$ cat config.mk
export PLATFORM = asap7
export DESIGN_NAME = deserializer
export DESIGN_NICKNAME = d
export VERILOG_FILES = /design/src/rtl/deserializer.sv
export SDC_FILE = /design/constraint.sdc
export NUM_CORES = 1
export LEC_CHECK = 0
export ABC_AREA = 1
export BUFFER_PORTS_ARGS = -buffer_cell BUFx2_ASAP7_75t_R
export CAP_MARGIN = 20
export CORE_UTILIZATION = 45
export CORNER = TC
export CTS_CLUSTER_DIAMETER = 10
export DETAILED_ROUTE_END_ITERATION = 10
export PLACE_DENSITY = 0.64
export SYNTH_ARGS = -nofsm -noshare
export SYNTH_HDL_FRONTEND = slang
export SYNTH_SLANG_ARGS = --single-unit
$ cat constraint.sdc
# times in ps, capacitances in fF
create_clock -name clk_i -period 690 [get_ports clk_i]
set_clock_uncertainty 15 [all_clocks]
set_input_delay 69 -clock clk_i [delete_from_list [all_inputs] [get_ports clk_i]]
set_output_delay 69 -clock clk_i [all_outputs]
set_load 0.5 [all_outputs]
$ cat src/rtl/deserializer.sv
// MSB-first serial-to-parallel receiver emitting words with a bit-count (mod) field.
// Optional DESER_DROP_SHORT_EN: silently discard partial frames of 1 or 2 bits.
module deserializer #(
   parameter int unsigned DATA_BUS_WIDTH = 16,
   parameter int unsigned DATA_MOD_WIDTH = 4
) (
   input  logic                      clk_i,
   input  logic                      srst_i,
   input  logic                      ser_data_i,
   input  logic                      ser_data_val_i,
   output logic [DATA_BUS_WIDTH-1:0] deser_data_o,
   output logic [DATA_MOD_WIDTH-1:0] deser_data_mod_o,
   output logic                      deser_data_val_o,
   output logic                      busy_o
);

   localparam int unsigned CntW = DATA_MOD_WIDTH + 1;
   localparam logic [CntW-1:0] FullCnt = CntW'(DATA_BUS_WIDTH);

   typedef enum logic [1:0] {
      IdleS = 2'd0,
      RecvS = 2'd1
   } state_e;

   state_e                    state_q, state_d;
   logic [CntW-1:0]           cnt_q, cnt_d;
   logic [DATA_BUS_WIDTH-1:0] shreg_q, shreg_d;
   logic [DATA_BUS_WIDTH-1:0] data_q, data_d;
   logic [DATA_MOD_WIDTH-1:0] mod_q, mod_d;
   logic                      val_q, val_d;

   logic [CntW-1:0]           cnt_inc;
   logic [DATA_BUS_WIDTH-1:0] ins_bit;
   logic [DATA_BUS_WIDTH-1:0] shreg_next;
   logic                      drop_short;

   // Incoming bit lands at position W-1-cnt; unwritten positions stay 0.
   assign ins_bit    = (DATA_BUS_WIDTH'(ser_data_i) << (DATA_BUS_WIDTH - 1)) >> cnt_q;
   assign shreg_next = shreg_q | ins_bit;
   assign cnt_inc    = cnt_q + CntW'(1);

`ifdef DESER_DROP_SHORT_EN
   assign drop_short = (cnt_q <= CntW'(2));
`else
   assign drop_short = 1'b0;
`endif

   always_comb begin
      state_d = state_q;
      cnt_d   = cnt_q;
      shreg_d = shreg_q;
      data_d  = data_q;
      mod_d   = mod_q;
      val_d   = 1'b0;
      case (state_q)
         IdleS, RecvS: begin
            if (ser_data_val_i) begin
               // Also covers DATA_BUS_WIDTH=1, where the first bit already fills a word.
               if (cnt_inc == FullCnt) begin
                  val_d   = 1'b1;
                  data_d  = shreg_next;
                  mod_d   = '0;
                  shreg_d = '0;
                  cnt_d   = '0;
                  state_d = IdleS;
               end else begin
                  shreg_d = shreg_next;
                  cnt_d   = cnt_inc;
                  state_d = RecvS;
               end
            end else if (state_q == RecvS) begin
               if (!drop_short) begin
                  val_d  = 1'b1;
                  data_d = shreg_q;
                  mod_d  = cnt_q[DATA_MOD_WIDTH-1:0];
               end
               shreg_d = '0;
               cnt_d   = '0;
               state_d = IdleS;
            end
         end
         default: begin
            shreg_d = '0;
            cnt_d   = '0;
            state_d = IdleS;
         end
      endcase
   end

   always_ff @(posedge clk_i or posedge srst_i) begin
      if (srst_i) begin
         state_q <= IdleS;
         cnt_q   <= '0;
         shreg_q <= '0;
         data_q  <= '0;
         mod_q   <= '0;
         val_q   <= 1'b0;
      end else begin
         state_q <= state_d;
         cnt_q   <= cnt_d;
         shreg_q <= shreg_d;
         data_q  <= data_d;
         mod_q   <= mod_d;
         val_q   <= val_d;
      end
   end

   assign deser_data_o     = data_q;
   assign deser_data_mod_o = mod_q;
   assign deser_data_val_o = val_q;
   assign busy_o           = (state_q == RecvS);

endmodule

==> results.sh, run 1 <==
export IMPL_io_pins=26
export IMPL_dieArea_sq_um=110
export IMPL_ctsResizeCount=0
export IMPL_cp_start_kind="register"
export IMPL_ys_seq_area_share_pct=50.0
export IMPL_route_m3_wl_um=254
export IMPL_fin_crit_ps=337
export IMPL_power_frac_seq_pct=48.6
export IMPL_ant_nets=0
export IMPL_slowest_delay_ps=83
export IMPL_maxCapViolCount=0
export IMPL_port_buffers=25
export IMPL_via_count=1997
export IMPL_path_max_fanout=20
export IMPL_tritoncts="built"
export IMPL_postSynthAreaPerCell_sq_um=0.149
export IMPL_ys_types=24
export IMPL_synth_async_reset_ratio_pct=100
export IMPL_timing_hold_violations_final=0
export IMPL_clock_root_buffer="BUFx2"
export IMPL_fin_crit_sh_pct=48.8
export IMPL_setup_tns_ps=0
export IMPL_slew_headroom_pct=53.1
export IMPL_viasPerCell=5.77
export IMPL_wl_per_cell_um=1.44
export IMPL_grt_start_max_net_pins=44
export IMPL_grt_pass1_wl_um=872
export IMPL_arrival_ps=357
export IMPL_drt_iter0_markers=38
export IMPL_synth_area_leaders="DFFASRHQNx1 50%, OAI21x1 16%, AOI21x1 6.1%"
export IMPL_start_util_pct=45.9
export IMPL_cp_required_ps=710
export IMPL_dr_wl_m4_um=40
export IMPL_clkPwrFrac_pct=27.3
export IMPL_grt_total_usage_pct=6.08
export IMPL_firstDrtPassIters=2
export IMPL_r2r_slack_ps=353
export IMPL_placed_cells=340
export IMPL_leakage_uw=0.0241
export IMPL_dpl_hpwl_um=364
export IMPL_clk_latency_ps=53
export IMPL_setup_violations=0
export IMPL_switching_share_pct=40.0
export IMPL_nFillCells=403
export IMPL_timing_rr_end="deser_data_o[2]"
export IMPL_synth_ff_type="DFFASRHQNx1"
export IMPL_worst_path_max_delay_cell="DFFASRHQNx1"
export IMPL_wl_um=498
export IMPL_drc=0
export IMPL_grt_overflow=0
export IMPL_clock_path_buffers=2
export IMPL_diodes=0
export IMPL_rsz0062_at_grt="no"
export IMPL_ys_warn_count=1
export IMPL_intPower_uw=67.4
export IMPL_syn_to_final_growth_pct=14.8
export IMPL_power_density_nw_per_um2=3000
export IMPL_clkSlewWorstSetupHoldPaths_ps=36
export IMPL_wirelength_m2_um=191
export IMPL_cts_htree_levels=2
export IMPL_yosys_register_bits=43
export IMPL_synth_largest_area_cell="DFFASRHQNx1"
export IMPL_die_width_um=10.5
export IMPL_endpoint_kind="register"
export IMPL_cts_sinks=43
export IMPL_die_height_um=10.5
export IMPL_critical_path_class="reg -> reg"
export IMPL_core_area_sq_um=71.0
export IMPL_grt_pass1_vias=1871
export IMPL_syn_inst=219
export IMPL_place_congestion=0.539
export IMPL_status="finished, final reports clean"
export IMPL_cts_hold_buffers=0
export IMPL_cp_startpoint="state_q[0]"
export IMPL_cp_cell_sequence="INVx2 -> NOR2x1 -> BUFx3 -> INVx1 -> NAND2x2 -> OAI21x1"
export IMPL_timing_hold_ws_ps=32.7
export IMPL_synth_top_cell_area_share_pct=50.0
export IMPL_fp_row_count=31
export IMPL_worstReg2RegStart="state_q[0]"
export IMPL_hp_class="in -> async"
export IMPL_crit_end="deser_data_o[2]"
export IMPL_multi_input_area_sq_um=12.7
export IMPL_cts_buffers_inserted=5
export IMPL_fmax_mhz=2970
export IMPL_ff2ff_path_depth=6
export IMPL_tightestPinTransition_ps=150
export IMPL_ir_worst_vdd_mv=0.939
export IMPL_drive_gt1_share_pct=15.8
export IMPL_seqCellArea_sq_um=16.3
export IMPL_net_switching_power_uw=44.9
export IMPL_final_max_slew_viol_count=0
export IMPL_nets=289
export IMPL_p_comb_share_pct=24.1
export IMPL_netlist_area_sq_um=32.6
export IMPL_postCtsSetupRepairBufs=0
export IMPL_fin_cells=346
-- cell families after synthesis --
group	share of synthesized area, %
other	0.134
AND/OR/NAND/NOR	15.9
flip-flops	50.0
buffers and inverters	10.8
AO/OA/AOI/OAI	23.1
-- flip-flops by register name, indices dropped and copies added (netlist names) --
signal and flops:
deser_data_o 16, shreg_q 16, cnt_q 5, deser_data_mod_o 4, deser_data_val_o 1, state_q 1
-- power by group through the flow --
stage / Combinational, uW / Sequential [uW] / Clock (uW)
2_1_floorplan: 26.8 / 53.9 / 0
6_report: 27.1 / 54.6 / 30.7
4_1_cts: 27.5 / 54.6 / 31.2
3_5_place_dp: 27.4 / 56.3 / 0
5_1_grt: 29.1 / 54.9 / 33.3
3_3_place_gp: 27.1 / 56.3 / 0
-- stage by stage --
stage                     power, uW  setup slack [ps]  util [%]  instance area [sq um]
final                           112               353      52.7                   37.4
after global routing            117               339      52.7                   37.4
after CTS                       113               352      52.7                   37.4
after detailed placement       83.7               336      52.1                   37.0
after global placement         83.4               277      51.9                   36.8
after floorplan                80.8               425         -                   34.4
-- how the worst min path moves through the flow --
stage,startpoint,end,slack [ps]
2_1_floorplan,deser_data_mod_o[0],deser_data_mod_o[0],40
3_3_place_gp,shreg_q[5],shreg_q[5],42
3_5_place_dp,deser_data_mod_o[1],deser_data_mod_o[1],42
4_1_cts,ser_data_val_i,deser_data_o[9],35
5_1_grt,ser_data_val_i,deser_data_o[9],34
6_report,srst_i,deser_data_o[5],33
-- synthesized netlist by cell type (2+ instances only) --
master,count
AND3x1,3
AND4x1,4
AO21x1,2
AOI21x1,17
BUFx3,3
BUFx4f,2
BUFx6f,4
DFFASRHQNx1,43
INVx1,43
INVx2,4
NAND2x1,15
NAND2x2,3
NAND3x1,2
NOR2x1,16
NOR2x2,2
NOR3x1,2
OAI21x1,44
OR3x1,4
-- critical path, delay by kind of cell (launching register included) --
kind            cells  cell delay (ps)
buf+inv             3              126
flops               1               83
simple gates        2               58
compound gates      1               26
-- cell type report --
class                   instances  area share [%]
multi-input cells             117            34.0
clock buffers                   6            1.17
flip-flops and latches         43            43.6
repair buffers                 28            5.73
inverters                      47            5.65
well taps                      62            4.83
tie cells                      43            5.03
-- metal layers --
layer / vias to the layer above / GRT usage (%) / share of wire (%)
M7: - / 0 / 0
M6: 0 / 0 / 0
M5: 0 / 1.53 / 2.2
M4: 19 / 2.28 / 8.0
M3: 92 / 12.3 / 51
M2: 1117 / 13.6 / 38
M1: 769 / - / -
-- placed cells by master, fill, tap and decap left out, types with 2 or more instances in the layout --
cell type / netlist / layout
TIEHIx1: 1 / 43
NOR2x2: 2 / 2
AOI21x1: 17 / 17
BUFx3: 3 / 2
NAND2x1: 15 / 15
AO21x1: 2 / 2
DFFASRHQNx1: 43 / 43
NOR3x1: 2 / 2
NOR2x1: 16 / 16
BUFx2: 1 / 31
INVx2: 4 / 4
NAND3x1: 2 / 2
OAI21x1: 44 / 44
AND3x1: 3 / 3
NAND2x2: 3 / 3
OR3x1: 4 / 4
AND4x1: 4 / 4
INVx1: 43 / 43
Power figures use the tool's default switching activity.
==> inputs of run 2 (changes only) <==
- PLACE_DENSITY: 0.64 -> 0.67
- clock period: 690 -> 280 ps (I/O delays scaled with it)
==> results.sh, run 2 (same netlist as run 1, synthesis figures left out) <==
export IMPL_critical_path_class="reg -> reg"
export IMPL_place_congestion=0.518
export IMPL_clock_path_buffers=2
export IMPL_cp_start_kind="register"
export IMPL_drive_gt1_share_pct=19.5
export IMPL_grt_overflow=0
export IMPL_drt_iter0_markers=54
export IMPL_timing_hold_ws_ps=4.86
export IMPL_multi_input_area_sq_um=12.7
export IMPL_layout_commonest_cell="OAI21x1"
export IMPL_nFillCells=397
export IMPL_cts_sinks=43
export IMPL_viasPerCell=5.77
export IMPL_rsz0062_at_grt="no"
export IMPL_endpoint_kind="register"
export IMPL_tritoncts="built"
export IMPL_grt_pass1_vias=1958
export IMPL_clk_latency_ps=54
export IMPL_final_max_slew_viol_count=0
export IMPL_diodes=0
export IMPL_firstDrtPassIters=2
export IMPL_grt_total_usage_pct=6.48
export IMPL_ant_nets=0
export IMPL_start_util_pct=45.9
export IMPL_core_area_sq_um=71.0
export IMPL_fin_crit_sh_pct=94.6
export IMPL_dpl_hpwl_um=406
export IMPL_drc=0
export IMPL_slew_headroom_pct=65.9
export IMPL_hp_class="in -> reg"
export IMPL_leakage_uw=0.0264
export IMPL_slowest_delay_ps=95
export IMPL_wl_per_cell_um=1.49
export IMPL_nets=300
export IMPL_arrival_ps=285
export IMPL_path_max_fanout=14
export IMPL_grt_start_max_net_pins=32
export IMPL_crit_buf_inv=0
export IMPL_wl_um=534
export IMPL_worst_path_max_delay_cell="DFFASRHQNx1"
export IMPL_io_pins=26
export IMPL_postCtsSetupRepairBufs=0
export IMPL_die_height_um=10.5
export IMPL_fin_crit_ps=265
export IMPL_cp_required_ps=300
export IMPL_cts_hold_buffers=2
export IMPL_cts_htree_levels=2
export IMPL_tightestPinTransition_ps=109
export IMPL_fp_row_count=31
export IMPL_timing_hold_violations_final=0
export IMPL_fmax_mhz=3770
export IMPL_status="finished, final reports clean"
export IMPL_cts_buffers_inserted=5
export IMPL_maxCapViolCount=0
export IMPL_ir_worst_vdd_mv=2.25
export IMPL_port_buffers=25
export IMPL_seqCellArea_sq_um=16.3
export IMPL_via_count=2070
export IMPL_power_density_nw_per_um2=8410
export IMPL_clkSlewWorstSetupHoldPaths_ps=39
export IMPL_cpLargestDelayFamily="flip-flops"
export IMPL_dieArea_sq_um=110
export IMPL_ctsResizeCount=0
export IMPL_die_width_um=10.5
export IMPL_setup_violations=0
export IMPL_layout_common_cells="44 x OAI21x1, 43 x INVx1, 43 x DFFASRHQNx1, 43 x TIEHIx1, 32 x BUFx2"
export IMPL_grt_pass1_wl_um=914
export IMPL_setup_tns_ps=0
export IMPL_syn_to_final_growth_pct=19.5
export IMPL_cp_cell_sequence="NOR2x2 -> NAND2x2 -> OAI21x1 -> NAND2x2 -> OAI21x1"
export IMPL_clock_root_buffer="BUFx2"
[run 2: changes by cell type in the layout (fill, tap and decap cells not counted)]
| cell | previous run | this run |
|---|---|---|
| BUFx3 | 2 | 10 |
| BUFx10 | 0 | 3 |
| BUFx2 | 31 | 32 |
| BUFx6f | 1 | 2 |
[run 2: final cells by class]
| type | instances | area share (%) |
|---|---|---|
| Inverter | 47 | 5.43 |
| Multi-Input combinational cell | 117 | 32.7 |
| Tie cell | 43 | 4.83 |
| Tap cell | 62 | 4.64 |
| Clock buffer | 8 | 2.51 |
| Sequential cell | 43 | 41.9 |
| Timing Repair Buffer | 39 | 8.05 |
[run 2: path summary, 6_finish.rpt]
check / from / end / slack (ps) / cells after the start
worst max-delay path: cnt_q[1] / deser_data_o[14] / 15 / 5
worst max register to register: cnt_q[1] / deser_data_o[14] / 15 / 5
worst min register to register: shreg_q[5] / shreg_q[5] / 39 / 1
min in group asynchronous: srst_i / deser_data_o[11] / 9 / 4
worst min-delay path: ser_data_val_i / cnt_q[1] / 5 / 4
max in group asynchronous: srst_i / cnt_q[0] / 155 / 5
[run 2: power breakdown]
group          switching [uW]  leakage, uW  internal, uW
Combinational            50.2       0.0189          24.9
Sequential               8.84      0.00628           124
Clock                    57.1      0.00126          62.9
Total                     116       0.0264           211
[run 2: metal layers]
layer | vias up | global-route usage [%] | wire length [um]
M1 | 793 | - | -
M2 | 1165 | 14.4 | 203
M3 | 94 | 13.3 | 272
M4 | 18 | 2.20 | 43
M5 | 0 | 1.72 | 14
M6 | 0 | 0 | 0
M7 | - | 0 | 0
[run 2: stage by stage]
stage | setup WS [ps] | total power (uW) | instance area (sq um) | util (%) | instances
6_report | 15.0 | 328 | 38.9 | 54.9 | 359
5_1_grt | 6.89 | 340 | 38.9 | 54.9 | 359
4_1_cts | 13.7 | 330 | 38.9 | 54.9 | 359
3_5_place_dp | 21.5 | 212 | 37.8 | 53.3 | 349
3_3_place_gp | 25.2 | 211 | 37.8 | 53.3 | 349
2_1_floorplan | 14.7 | 199 | 34.4 | - | 261
[run 2: worst min-delay path, cell delays in order]
cell and delay (ps):
BUFx2 16, INVx1 21, AO21x1 22, OAI21x1 8
==> inputs of run 3 (changes only) <==
- CTS_BUF_LIST: not set -> BUFx4_ASAP7_75t_R BUFx8_ASAP7_75t_R
==> results.sh, run 3 (same netlist as run 1, synthesis figures left out) <==
export IMPL_setup_tns_ps=0
export IMPL_layout_common_cells="44 x OAI21x1, 43 x INVx1, 43 x DFFASRHQNx1, 43 x TIEHIx1, 27 x BUFx2"
export IMPL_tritoncts="built"
export IMPL_grt_overflow=0
export IMPL_wl_per_cell_um=1.48
export IMPL_timing_rr_end="deser_data_o[7]"
export IMPL_syn_to_final_growth_pct=18.6
export IMPL_drc=0
export IMPL_m2_usage_pct=14.2
export IMPL_fp_row_count=31
export IMPL_fin_crit_ps=261
export IMPL_wl_um=531
export IMPL_core_area_sq_um=71.0
export IMPL_fmax_mhz=3830
export IMPL_gr_usage_m4_pct=2.09
export IMPL_grt_pass1_vias=1950
export IMPL_die_width_um=10.5
export IMPL_critical_path_class="reg -> reg"
export IMPL_timing_hold_ws_ps=6.75
export IMPL_grt_total_usage_pct=6.48
export IMPL_postCtsSetupRepairBufs=0
export IMPL_rsz0062_at_grt="no"
export IMPL_port_buffers=25
export IMPL_clock_root_buffer="BUFx4"
export IMPL_r2r_slack_ps=19
export IMPL_dieArea_sq_um=110
export IMPL_nets=300
export IMPL_grt_pass1_wl_um=905
export IMPL_cts_buffers_inserted=5
export IMPL_timing_hold_violations_final=0
export IMPL_place_area_sq_um=37.8
export IMPL_cts_sinks=43
export IMPL_crit_buf_inv=0
export IMPL_via_count=2084
export IMPL_setup_violations=0
export IMPL_hp_class="in -> reg"
export IMPL_clkSlewWorstSetupHoldPaths_ps=25
export IMPL_m3_usage_pct=13.2
export IMPL_dpl_hpwl_um=406
export IMPL_clk_latency_ps=57
export IMPL_ir_worst_vdd_mv=1.99
export IMPL_grt_start_max_net_pins=32
export IMPL_slew_headroom_pct=66.0
export IMPL_cp_cell_sequence="NOR2x2 -> NAND2x2 -> OAI21x1 -> NAND2x2 -> OAI21x1"
export IMPL_arrival_ps=283
export IMPL_leakage_uw=0.0259
export IMPL_nFillCells=404
export IMPL_firstDrtPassIters=2
export IMPL_place_congestion=0.518
export IMPL_finalInstanceArea_sq_um=38.7
export IMPL_power_density_nw_per_um2=7770
export IMPL_cp_start_kind="register"
export IMPL_cp_required_ps=302
export IMPL_final_max_slew_viol_count=0
export IMPL_diodes=0
export IMPL_worst_path_max_delay_cell="DFFASRHQNx1"
export IMPL_maxCapViolCount=0
export IMPL_slowest_delay_ps=91
export IMPL_endpoint_kind="register"
export IMPL_start_util_pct=45.9
export IMPL_fin_crit_sh_pct=93.3
export IMPL_status="finished, final reports clean"
export IMPL_cts_htree_levels=2
export IMPL_die_height_um=10.5
export IMPL_post_route_util_pct=54.5
export IMPL_viasPerCell=5.81
export IMPL_io_pins=26
export IMPL_ant_nets=0
export IMPL_hp_start="ser_data_val_i"
export IMPL_layout_commonest_cell="OAI21x1"
export IMPL_cpLargestDelayFamily="flip-flops"
export IMPL_ctsResizeCount=0
export IMPL_tightestPinTransition_ps=109
export IMPL_drive_gt1_share_pct=19.5
export IMPL_min_to="cnt_q[1]"
export IMPL_path_max_fanout=14
export IMPL_ff2ff_path_depth=5
export IMPL_holdPathStages=4
export IMPL_grt_busiest_layer="M2"
export IMPL_worstReg2RegStart="cnt_q[1]"
export IMPL_drt_iter0_markers=40
export IMPL_clock_path_buffers=2
[run 3: cell types whose count changed in the layout (fill, tap and decap cells not counted), sizes merged]
cell / change
INV: +3
BUF: -3
[run 3: cell type report]
type / count / area (sq um) / share of cell area [%]
repair buffers: 39 / 3.13 / 8.11
tie cells: 43 / 1.88 / 4.87
multi-input cells: 117 / 12.7 / 32.9
inverters: 47 / 2.11 / 5.47
clock buffers: 5 / 0.510 / 1.32
well taps: 62 / 1.81 / 4.68
clock inverters: 3 / 0.175 / 0.453
flip-flops and latches: 43 / 16.3 / 42.2
[run 3: timing repair]
item	4_1_cts	5_1_grt
endpoints found under the setup margin	0	0
hold endpoints to repair	12	0
hold buffers	2	0
[run 3: per-layer routing]
| layer | up-vias | part of all wire (%) | routed length (um) |
|---|---|---|---|
| M2 | 1175 | 39 | 206 |
| M6 | 0 | 0 | 0 |
| M5 | 0 | 3.2 | 17 |
| M4 | 21 | 7.7 | 41 |
| M7 | - | 0 | 0 |
| M1 | 793 | - | - |
| M3 | 95 | 50 | 265 |
[run 3: how the worst max path moves through the flow]
stage                   from             endpoint  slack, ps  depth (start not counted)
CTS                 cnt_q[1]      deser_data_o[7]         20                          5
floorplan           cnt_q[3]  deser_data_mod_o[0]         15                          8
finish              cnt_q[1]      deser_data_o[7]         19                          5
detailed placement  cnt_q[1]     deser_data_o[14]         22                          5
global route        cnt_q[1]     deser_data_o[14]         11                          5
global placement    cnt_q[1]     deser_data_o[13]         25                          5
[run 3: report_power, final]
part	internal, uW	total (uW)	switching, uW
sequential	124	133	8.84
combinational	24.9	75.1	50.1
clock	35.2	92.4	57.3
total	184	300	116
[run 3: worst reg2reg max path, delay by kind of cell, from the launching register on]
| family | cells | stage delay [ps] |
|---|---|---|
| flops | 1 | 91 |
| simple gates | 3 | 86 |
| compound gates | 2 | 49 |
[run 3: stage by stage]
step                      total power, uW  setup WS, ps  std cells
final                                 300          18.6        359
after floorplan                       199          14.7        261
after detailed placement              212          21.5        349
after CTS                             304          19.6        359
after global placement                211          25.2        349
after global routing                  313          11.3        359
